**config.mk**
```make
export PLATFORM = asap7
export DESIGN_NAME = fir_chk_fifo
export DESIGN_NICKNAME = d
export VERILOG_FILES = /design/src/rtl/fir_chk_pkg.sv /design/src/rtl/fir_chk_fifo.sv
export SDC_FILE = /design/constraint.sdc
export NUM_CORES = 1
export LEC_CHECK = 0
export BUFFER_PORTS_ARGS = -buffer_cell BUFx2_ASAP7_75t_R
export CORE_ASPECT_RATIO = 0.5
export CORE_MARGIN = 1
export CORE_UTILIZATION = 45
export CORNER = BC
export DETAILED_ROUTE_END_ITERATION = 8
export HOLD_SLACK_MARGIN = 2.0
export PLACE_DENSITY = 0.61
export SYNTH_ARGS = -nofsm -noshare
export SYNTH_HDL_FRONTEND = slang
export SYNTH_SLANG_ARGS = --single-unit
```
**constraint.sdc**
```tcl
# times in ps, capacitances in fF
create_clock -name i_clk -period 590 [get_ports i_clk]
set_input_delay 29.5 -clock i_clk [delete_from_list [all_inputs] [get_ports i_clk]]
set_output_delay 29.5 -clock i_clk [all_outputs]
set_load 0.5 [all_outputs]
```
**src/rtl/fir_chk_pkg.sv**
```systemverilog
// Shared types and constants for the FIR output checker.
package fir_chk_pkg;

    typedef enum logic [1:0] {
        ST_IDLE  = 2'd0,
        ST_RUN   = 2'd1,
        ST_DRAIN = 2'd2,
        ST_DONE  = 2'd3
    } state_t;

    localparam int unsigned      CNT_W   = 16;
    localparam logic [CNT_W-1:0] CNT_MAX = '1;

    // ceil(log2(taps)): guard bits needed to sum taps full-width products
    function automatic int unsigned guard_bits(input int unsigned taps);
        int unsigned g;
        g = 0;
        while ((64'd1 << g) < 64'(taps)) g = g + 1;
        return g;
    endfunction

endpackage

```
**src/rtl/fir_chk_fifo.sv**
```systemverilog
// Synchronous FIFO for expected samples; push while full is accepted only with a pop.
module fir_chk_fifo
    import fir_chk_pkg::*;
#(
    parameter int unsigned W     = 13,
    parameter int unsigned DEPTH = 8
) (
    input  logic         i_clk,
    input  logic         i_rst_n,
    input  logic         i_push,
    input  logic         i_pop,
    input  logic [W-1:0] i_din,
    output logic [W-1:0] o_dout_c,
    output logic         o_full_c,
    output logic         o_empty_c
);

    localparam int unsigned PTR_W = $clog2(DEPTH);

    logic [PTR_W:0] r_wr_ptr;
    logic [PTR_W:0] r_rd_ptr;
    logic [W-1:0]   r_mem [DEPTH];
    logic           w_wr_en;
    logic           w_rd_en;

    // Extra pointer MSB distinguishes full from empty
    assign o_empty_c = (r_wr_ptr == r_rd_ptr);
    assign o_full_c  = (r_wr_ptr[PTR_W] != r_rd_ptr[PTR_W]) &&
                       (r_wr_ptr[PTR_W-1:0] == r_rd_ptr[PTR_W-1:0]);
    assign w_rd_en   = i_pop && !o_empty_c;
    assign w_wr_en   = i_push && (!o_full_c || w_rd_en);
    assign o_dout_c  = r_mem[r_rd_ptr[PTR_W-1:0]];

    always_ff @(posedge i_clk) begin
        if (!i_rst_n) begin
            r_wr_ptr <= '0;
            r_rd_ptr <= '0;
        end else begin
            if (w_wr_en) r_wr_ptr <= r_wr_ptr + (PTR_W+1)'(1);
            if (w_rd_en) r_rd_ptr <= r_rd_ptr + (PTR_W+1)'(1);
        end
    end

    always_ff @(posedge i_clk) begin
        if (w_wr_en) r_mem[r_wr_ptr[PTR_W-1:0]] <= i_din;
    end

endmodule

```
==> results of run 1 <==
==> cell families after synthesis <==
| logic type | after synthesis | share of synthesized area [%] |
|---|---|---|
| compound gates | 192 | 23.42 |
| xor+xnor | 8 | 1.529 |
| buf+inv | 181 | 13.31 |
| flops | 115 | 39.97 |
| simple gates | 206 | 21.77 |
==> cell type report <==
| type | instances | area share (%) |
|---|---|---|
| Sequential cell | 115 | 37.38 |
| Tap cell | 70 | 2.273 |
| Clock buffer | 27 | 6.236 |
| Clock inverter | 4 | 0.3248 |
| Inverter | 116 | 5.651 |
| Multi-Input combinational cell | 406 | 43.68 |
| Timing Repair Buffer | 54 | 4.449 |
==> through the flow <==
| step | util [%] | hold WS [ps] | std cells |
|---|---|---|---|
| 3_5_place_dp | 45.29 | 44.74 | 742 |
| 6_report | 49.28 | 10.81 | 792 |
| 4_1_cts | 49.28 | 10.14 | 792 |
| 5_1_grt | 49.28 | 8.909 | 792 |
| 2_1_floorplan | - | 41.49 | 702 |
| 3_3_place_gp | 45.29 | 44.53 | 742 |
==> power breakdown <==
group / internal, µW / switching (µW) / leakage (µW)
logic: 119 / 88.0 / 0.0364
registers: 377 / 25.4 / 0.0186
clock network: 268 / 130 / 0.00553
==> flip-flops by register name, indices dropped and copies added (netlist names), named ones only <==
name      cells
r_mem       104
r_rd_ptr      4
r_wr_ptr      4
==> layer usage <==
metal | up-vias | GRT usage [%] | wire (µm)
M3 | 301 | 14.74 | 725
M4 | 44 | 2.859 | 159
M2 | 3171 | 23.49 | 832
M1 | 2334 | - | -
M5 | 0 | 2.263 | 35
M6 | 0 | 0 | 0
M7 | - | 0 | 0
==> what timing repair did <==
action | CTS | global route
hold buffers | 19 | 0
hold endpoints to repair | 109 | 0
gates resized for setup | 0 | 0
==> how the worst min path moves through the flow <==
stage                              end   startpoint  cells after the start  slack (ps)
after floorplan            r_rd_ptr[3]      i_rst_n                      2          41
after global placement     r_mem[3][9]  r_mem[3][9]                      2          45
after detailed placement   r_mem[3][9]  r_mem[3][9]                      2          45
after CTS                 r_mem[3][10]    i_din[10]                      4          10
after global routing       r_mem[0][1]     i_din[1]                      4           9
final                      r_mem[2][1]     i_din[1]                      4          11
==> worst max-delay path: stages, from the launching register on <==
cell and delay [ps]:
DFFHQNx1_ASAP7_75t_R 59, XOR2x2_ASAP7_75t_R 32, OR5x2_ASAP7_75t_R 98, NAND2x1_ASAP7_75t_R 87, AO21x2_ASAP7_75t_R 29
==> layout by cell type (no fill, tap or decap), drive strengths merged, types with 10 or more instances in the layout <==
cell type	n
DFFHQN	115
OA21	14
NOR2	14
NAND2	50
AND4	10
AND3	111
INV	120
BUF	81
OA211	41
OR3	14
AO21	135
==> implementation parameters, run 1 <==
Parameter                              Value

Critical path
  CP Capture Type ... register
  Startpoint of the worst-slack reg-to-reg timing path ... r_wr_ptr[1]
  Required time at the worst-slack endpoint ... 642 ps
  Critical Path End ... r_mem[3][3]
  Setup Crit Path Kind ... register to register
  Capture instance of the worst register-to-register path ... r_mem[3][3]
  Arrival time of data at the critical path endpoint ... 391 ps
  Path depth of the worst reg2reg path ... 4
  Max FO, Critical Path ... 58
  Critical path launch point type ... register
  Launch point of the critical path ... r_wr_ptr[1]
  Worst-case register-to-register setup slack ... 251 ps

Place
  Worst setup slack after placement ... 260.5 ps
  Dpl cell area ... 82.51 µm²
  Hpwl dp ... 1098 µm
  Number of port buffers ... 31
  Weighted congestion reported at the end of routability-driven placement ... 0.5691

Clock network
  CTS tree ... built
  # Post-CTS Setup Buffers ... 0
  Max Root-Sink Buffers ... 2
  Clock tree sinks ... 115
  Clock edge transition at the registers on the reported setup and hold paths ... 14 ps
  Later-pin clock latency in the skew report ... 61 ps
  Total number of H-tree levels ... 4
  Clock root buffer ... BUFx4_ASAP7_75t_R
  Number of buffers added by the clock tree synthesis step ... 17

Detailed routing
  Initial DRC Count ... 111
  Total Wirelength ... 1753 µm
  DR vias ... 5850
  Antenna-violating nets left ... 0
  First-pass detailed-route iteration total ... 4
  Remaining routing DRC violations ... 0
  Vias per std cell ... 7.386
  Avg WL per Cell ... 2.213 µm

Cells and area
  Layout area overhead ... 7.002%
  Inserted Diodes ... 0
  Proportion of layout cells with a drive suffix above 1 ... 35.04%
  Area occupied by multi-input gates ... 39.22 µm²
  Post-Layout Inst Area ... 89.78 µm²
  Footprint of the flip-flops and latches ... 33.56 µm²
  Net count, final ... 727
  Number of fill cells in the layout ... 989

Synthesis
  Mapped cell area ... 83.91 µm²
  Synth Net Count ... 719
  Number of unique standard cell types used by synthesis ... 24
  Synth async-reset ratio ... 0%
  Post-synthesis cell count ... 702
  Top area cells in the synthesized netlist ... DFFHQNx1_ASAP7_75t_R (40%), AO21x2_ASAP7_75t_R (12%), AND3x1_ASAP7_75t_R (12%)
  Most instantiated library cell after synthesis ... INVx1_ASAP7_75t_R
  Part of the Yosys area used for sequential elements ... 39.97%
  Largest area contributor in the synthesized netlist ... DFFHQNx1_ASAP7_75t_R
  Top cell type's share of synthesized area ... 39.97%
  Top FF cell, synth ... DFFHQNx1_ASAP7_75t_R
  Mean Syn Cell Area ... 0.1195 µm²
  Post-synthesis sequential element count ... 115
  Number of warnings reported in the yosys synthesis log ... 1
  Commonest cells in the synthesized netlist ... INVx1_ASAP7_75t_R (116), DFFHQNx1_ASAP7_75t_R (115), AND3x1_ASAP7_75t_R (111)

Timing
  Final period utilization ... 57.43%
  Actual transition at the worst max-transition pin ... 193.2 ps
  Number of pins with negative max-slew slack in the final report ... 0
  Final setup slack of the worst path ... 251.2 ps
  Shortest clock period the worst path allows after layout ... 338.8 ps
  Setup repair after global routing missed its margin ... false
  Worst relative slew slack ... 39.63%
  Final Hold Violating Endpoints ... 0
  # setup viols final ... 0
  Worst clock skew ... 3.356 ps
  Total Negative Setup Slacks ... 0 ps
  Max Fclk ... 2.951 GHz

Floorplan
  Die outline height ... 11.66 µm
  Initial core utilization ... 46.06%
  Row count ... 35
  Floorplan die area ... 248.4 µm²
  Die Wd ... 21.31 µm
  Count of pins on the block boundary ... 32
  Core area ... 182.2 µm²

Pwr
  Peak supply drop ... 0.002850 V
  Power consumption ... 1007 µW
  Leakage power of the design ... 0.06055 µW
  Pwr per Cell Area ... 11210 nW/µm²

Flow run
  Total of max-cap violations ... 0

GRT
  Overflow after GRT ... 0
  Number of global-route vias before repair ... 5156
  Largest net degree at the start of global routing ... 66
  Global-route wire length before repair ... 2718 µm
  Global router's overall resource usage ... 8.814%

Status
  Outcome ... completed

Hold path
  Hold WC Path Type ... input pin to register
Note: power is estimated with default switching activity, not from simulation.
==> run 2, diff against run 1 <==
- clock period: 590 -> 340 ps (I/O delays scaled with it)
==> implementation parameters, run 2 (synthesis gave the netlist of run 1 again) <==
Parameter                              Value

Status
  Outcome ... completed (unchanged)

Place
  Worst setup slack after placement ... 57.13 ps (was 260.5 ps)
  Number of port buffers ... 31 (unchanged)
  Hpwl dp ... 1118 µm (was 1098 µm)
  Weighted congestion reported at the end of routability-driven placement ... 0.5575 (was 0.5691)

Timing
  Final period utilization ... 89.06%
  Worst clock skew ... 3.695 ps (was 3.356 ps)
  # setup viols final ... 0 (unchanged)
  Max Fclk ... 3.302 GHz
  Final Hold Violating Endpoints ... 0 (unchanged)
  Worst relative slew slack ... 56.59% (was 39.63%)
  Number of pins with negative max-slew slack in the final report ... 0 (unchanged)
  Shortest clock period the worst path allows after layout ... 302.8 ps
  Actual transition at the worst max-transition pin ... 138.9 ps (was 193.2 ps)
  Total Negative Setup Slacks ... 0 ps (unchanged)
  Worst Hold Slack ... 4.849 ps (was 10.81 ps)
  Setup repair after global routing missed its margin ... false (unchanged)
  Final setup slack of the worst path ... 37.20 ps (was 251.2 ps)

Floorplan
  Die Wd ... 21.31 µm (unchanged)
  Row count ... 35 (unchanged)
  Floorplan die area ... 248.4 µm² (unchanged)
  Count of pins on the block boundary ... 32 (unchanged)
  Initial core utilization ... 46.06% (unchanged)
  Core area ... 182.2 µm² (unchanged)
  Die outline height ... 11.66 µm (unchanged)

Detailed routing
  Remaining routing DRC violations ... 0 (unchanged)
  Antenna-violating nets left ... 0 (unchanged)
  DR vias ... 5949 (was 5850)
  Vias per std cell ... 7.299 (was 7.386)
  Initial DRC Count ... 166 (was 111)
  First-pass detailed-route iteration total ... 4 (unchanged)
  Total Wirelength ... 1771 µm (was 1753 µm)
  Avg WL per Cell ... 2.173 µm (was 2.213 µm)

Cells and area
  Most used cells in the layout excluding fill and tap cells ... INVx1_ASAP7_75t_R (116), DFFHQNx1_ASAP7_75t_R (113), AND3x1_ASAP7_75t_R (111) (unchanged)
  Proportion of layout cells with a drive suffix above 1 ... 37.05% (was 35.04%)
  Largest register FFs ... 104 (unchanged)
  Inserted Diodes ... 0 (unchanged)
  Commonest non-fill, non-tap cell in the layout ... INVx1_ASAP7_75t_R (unchanged)
  Layout area overhead ... 9.956% (was 7.002%)
  Net count, final ... 749 (was 727)
  Core utilization of the finished layout ... 50.64% (was 49.28%)

Critical path
  Max FO, Critical Path ... 20 (was 58)
  Critical path launch point type ... register (unchanged)
  Master of the slowest instance on the critical path ... DFFHQNx2_ASAP7_75t_R (was OR5x2_ASAP7_75t_R)
  Required time at the worst-slack endpoint ... 323 ps (was 642 ps)
  Highest cell delay on the worst timing path ... 70 ps (was 98 ps)
  CP Capture Type ... output port (was register)
  Setup Crit Path Kind ... register to output port (was register to register)
  Critical Path, Cell by Cell ... INVx1 -> OA211x2 -> OR3x1 -> OA21x2 -> BUFx2 (was XOR2x2 -> OR5x2 -> NAND2x1 -> AO21x2)
  Arrival time of data at the critical path endpoint ... 286 ps (was 391 ps)

GRT
  Number of global-route vias before repair ... 5273 (was 5156)
  Overflow after GRT ... 0 (unchanged)
  Global-route wire length before repair ... 2720 µm (was 2718 µm)
  Largest net degree at the start of global routing ... 66 (unchanged)
  Global router's overall resource usage ... 8.777% (was 8.814%)

Clock network
  Clock tree sinks ... 115 (unchanged)
  Post-cts hold buffer count ... 36 (was 19)
  Later-pin clock latency in the skew report ... 62 ps (was 61 ps)
  # Post-CTS Setup Buffers ... 0 (unchanged)
  Max Root-Sink Buffers ... 2 (unchanged)
  CTS tree ... built (unchanged)
  Number of buffers added by the clock tree synthesis step ... 17 (unchanged)
  Clock edge transition at the registers on the reported setup and hold paths ... 11 ps (was 14 ps)
  Clock root buffer ... BUFx4_ASAP7_75t_R (unchanged)
  Total number of H-tree levels ... 4 (unchanged)
  Number of gates resized after cts ... 0 (unchanged)

Flow run
  Total of max-cap violations ... 0 (unchanged)

Pwr
  Pwr per Cell Area ... 19710 nW/µm² (was 11210 nW/µm²)
  Peak supply drop ... 0.005425 V (was 0.002850 V)
  Leakage power of the design ... 0.06306 µW (was 0.06055 µW)

Hold path
  Hold WC Path Type ... input pin to register (unchanged)
## run 2: cell types whose count changed in the layout (fill, tap and decap cells not counted)
cell	change
BUFx3_ASAP7_75t_R	+2
BUFx2_ASAP7_75t_R	+17
BUFx6f_ASAP7_75t_R	+3
INVx6_ASAP7_75t_R	+1
INVx5_ASAP7_75t_R	+1
BUFx24_ASAP7_75t_R	+2
BUFx12_ASAP7_75t_R	-1
BUFx4f_ASAP7_75t_R	-2
## run 2: worst paths after layout
| path | startpoint | end | slack, ps | cells after the start |
|---|---|---|---|---|
| worst max-delay path | register | o_dout_c[7] | 37 | 5 |
| worst min-delay path | i_pop | register | 5 | 5 |
| worst max register to register | r_wr_ptr[1] | r_mem[2][1] | 52 | 5 |
| worst min register to register | r_mem[3][11] | r_mem[3][11] | 45 | 2 |
## run 2: stage by stage
stage | cells | total power [µW] | instance area (µm²)
finish | 815 | 1819 | 92.26
global route | 815 | 1859 | 92.26
CTS | 815 | 1821 | 92.26
detailed placement | 747 | 1065 | 83.12
global placement | 747 | 1063 | 83.12
floorplan | 702 | 1013 | 83.91
## run 2: per-layer routing
layer | track usage [%] | wire length [µm]
M2 | 22.78 | 815
M3 | 15.63 | 769
M4 | 2.297 | 146
M5 | 2.263 | 39
M6 | 0 | 0
M7 | 0 | 0
## run 2: cell type report
class	instances	area (µm²)
fillers	930	89.91
multi-input cells	406	39.22
flip-flops and latches	115	33.56
clock buffers	26	6.007
repair buffers	76	5.847
inverters	116	5.074
well taps	70	2.041
clock inverters	6	0.5103
## run 2: worst max-delay path, delay by kind of cell (launching register included)
family          cells  cell delay [ps]
buf+inv             2               59
flops               1               70
compound gates      2               59
simple gates        1               26
## run 2: power by group
| group | switching (µW) | leakage [µW] | internal (µW) |
|---|---|---|---|
| sequential | 45.1 | 0.0186 | 653 |
| clock | 241 | 0.00622 | 514 |
| combinational | 155 | 0.0382 | 210 |
==> run 3, diff against run 2 <==
- BUFFER_PORTS_ARGS: -buffer_cell BUFx2_ASAP7_75t_R -> not set
- DONT_BUFFER_PORTS: not set -> 1
- PLACE_DENSITY: 0.61 -> 0.59
==> implementation parameters, run 3 (synthesis gave the netlist of run 1 again) <==
Parameter                              Value

Clock network
  Clock tree sinks ... 115 (unchanged)
  # Post-CTS Setup Buffers ... 0 (unchanged)
  CTS tree ... built (unchanged)
  Post-cts hold buffer count ... 79 (was 36)
  Later-pin clock latency in the skew report ... 61 ps (was 62 ps)
  Clock root buffer ... BUFx4_ASAP7_75t_R (unchanged)
  Clock edge transition at the registers on the reported setup and hold paths ... 13 ps (was 11 ps)
  Max Root-Sink Buffers ... 2 (unchanged)
  Total number of H-tree levels ... 4 (unchanged)
  Number of buffers added by the clock tree synthesis step ... 17 (unchanged)
  Number of gates resized after cts ... 0 (unchanged)

Hold path
  Hold WC Path Type ... input pin to register (unchanged)

Cells and area
  Net count, final ... 759 (was 749)
  Proportion of layout cells with a drive suffix above 1 ... 37.80% (was 37.05%)
  Area occupied by multi-input gates ... 39.22 µm² (unchanged)
  Layout area overhead ... 9.991% (was 9.956%)
  Footprint of the flip-flops and latches ... 33.56 µm² (unchanged)
  Inserted Diodes ... 0 (unchanged)
  Number of fill cells in the layout ... 970 (was 930)
  Largest register FFs ... 104 (unchanged)
  Non-filler instance count after layout ... 824 (was 815)
  Post-Layout Inst Area ... 92.29 µm² (was 92.26 µm²)
  Most used cells in the layout excluding fill and tap cells ... INVx1_ASAP7_75t_R (116), DFFHQNx1_ASAP7_75t_R (113), AND3x1_ASAP7_75t_R (111) (unchanged)
  Commonest non-fill, non-tap cell in the layout ... INVx1_ASAP7_75t_R (unchanged)

Floorplan
  Floorplan die area ... 248.4 µm² (unchanged)
  Initial core utilization ... 46.06% (unchanged)
  Die outline height ... 11.66 µm (unchanged)
  Row count ... 35 (unchanged)
  Die Wd ... 21.31 µm (unchanged)
  Core area ... 182.2 µm² (unchanged)
  Count of pins on the block boundary ... 32 (unchanged)

Detailed routing
  Remaining routing DRC violations ... 0 (unchanged)
  Initial DRC Count ... 136 (was 166)
  Vias per std cell ... 7.527 (was 7.299)
  DR vias ... 6202 (was 5949)
  Total Wirelength ... 1877 µm (was 1771 µm)
  Antenna-violating nets left ... 0 (unchanged)
  Avg WL per Cell ... 2.278 µm (was 2.173 µm)
  First-pass detailed-route iteration total ... 4 (unchanged)

Place
  Cells after DPL ... 714 (was 747)
  Dpl cell area ... 80.57 µm² (was 83.12 µm²)
  Hpwl dp ... 1108 µm (was 1118 µm)
  Weighted congestion reported at the end of routability-driven placement ... 0.5570 (was 0.5575)
  Number of port buffers ... 0 (was 31)

Pwr
  Pwr per Cell Area ... 19130 nW/µm² (was 19710 nW/µm²)
  Peak supply drop ... 0.004644 V (was 0.005425 V)
  Leakage power of the design ... 0.06278 µW (was 0.06306 µW)
  Power consumption ... 1766 µW (was 1819 µW)

Timing
  Worst clock skew ... 3.073 ps (was 3.695 ps)
  Final Hold Violating Endpoints ... 0 (unchanged)
  Final period utilization ... 89.18% (was 89.06%)
  # setup viols final ... 0 (unchanged)
  Number of pins with negative max-slew slack in the final report ... 0 (unchanged)
  Worst Hold Slack ... 3.005 ps (was 4.849 ps)
  Worst relative slew slack ... 61.23% (was 56.59%)
  Setup repair after global routing missed its margin ... false (unchanged)
  Actual transition at the worst max-transition pin ... 124.1 ps (was 138.9 ps)
  Shortest clock period the worst path allows after layout ... 303.2 ps (was 302.8 ps)
  Max Fclk ... 3.298 GHz (was 3.302 GHz)
  Total Negative Setup Slacks ... 0 ps (unchanged)

Critical path
  Max FO, Critical Path ... 34 (was 20)
  Critical path launch point type ... register (unchanged)
  Setup Crit Path Kind ... register to register (was register to output port)
  CP Capture Type ... register (was output port)
  Master of the slowest instance on the critical path ... OR5x2_ASAP7_75t_R (was DFFHQNx2_ASAP7_75t_R)
  Critical Path, Cell by Cell ... XOR2x2 -> OR5x2 -> BUFx3 -> NAND2x2 -> AO21x2 -> BUFx2 (was INVx1 -> OA211x2 -> OR3x1 -> OA21x2 -> BUFx2)
  Worst path top cell family by delay ... simple AND/OR/NAND/NOR gates (was flip-flops)
  Highest cell delay on the worst timing path ... 69 ps (was 70 ps)
  Arrival time of data at the critical path endpoint ... 356 ps (was 286 ps)
  Required time at the worst-slack endpoint ... 392 ps (was 323 ps)
  Buffers and inverters on the worst path ... 2 (unchanged)

Flow run
  Total of max-cap violations ... 0 (unchanged)

GRT
  Number of global-route vias before repair ... 5336 (was 5273)
  Overflow after GRT ... 0 (unchanged)
  Largest net degree at the start of global routing ... 66 (unchanged)
  Global router's overall resource usage ... 9.244% (was 8.777%)
  Global-route wire length before repair ... 2838 µm (was 2720 µm)

Status
  Outcome ... completed (unchanged)
[run 3: changes by cell type in the layout (fill, tap and decap cells not counted), sizes merged]
cell and change:
BUF +11, INV -2
[run 3: cell type report]
class / count / share of cell area (%)
clock buffer: 27 / 6.145
clock inverter: 4 / 0.3160
inverter: 116 / 5.498
multi-input combinational: 406 / 42.50
sequential: 115 / 36.37
tap: 70 / 2.212
timing repair buffer: 86 / 6.967
[run 3: where the power goes]
group / internal, µW / total (µW) / switching, µW
registers: 654 / 697 / 43.1
clock network: 474 / 701 / 227
logic: 209 / 368 / 159
[run 3: tightest hold or removal path, stage by stage]
cell	delay, ps
BUFx2_ASAP7_75t_R	11
BUFx2_ASAP7_75t_R	19
AND3x1_ASAP7_75t_R	14
AO21x2_ASAP7_75t_R	14
[run 3: final timing paths]
| check | from | end | slack [ps] | depth (start not counted) |
|---|---|---|---|---|
| worst max-delay path | r_wr_ptr[1] | r_mem[2][0] | 37 | 6 |
| worst min-delay path | i_din[8] | r_mem[4][8] | 3 | 4 |
| worst min register to register | r_mem[7][7] | r_mem[7][7] | 47 | 2 |
| worst max register to register | r_wr_ptr[1] | r_mem[2][0] | 37 | 6 |
[run 3: per-stage QoR]
| step | utilization, % | worst slack, ps |
|---|---|---|
| floorplan | - | 136.4 |
| global placement | 44.23 | 56.12 |
| detailed placement | 44.23 | 53.81 |
| CTS | 50.66 | 45.29 |
| global route | 50.66 | 31.42 |
| finish | 50.66 | 36.78 |
[run 3: per-layer routing]
layer	part of all wire (%)	wire (µm)	vias up	GRT usage, %
M1	-	-	2398	-
M2	45	854	3397	24.57
M3	43	803	364	15.97
M4	10	188	43	2.890
M5	1.6	30	0	1.861
M6	0	0	0	0
M7	0	0	-	0
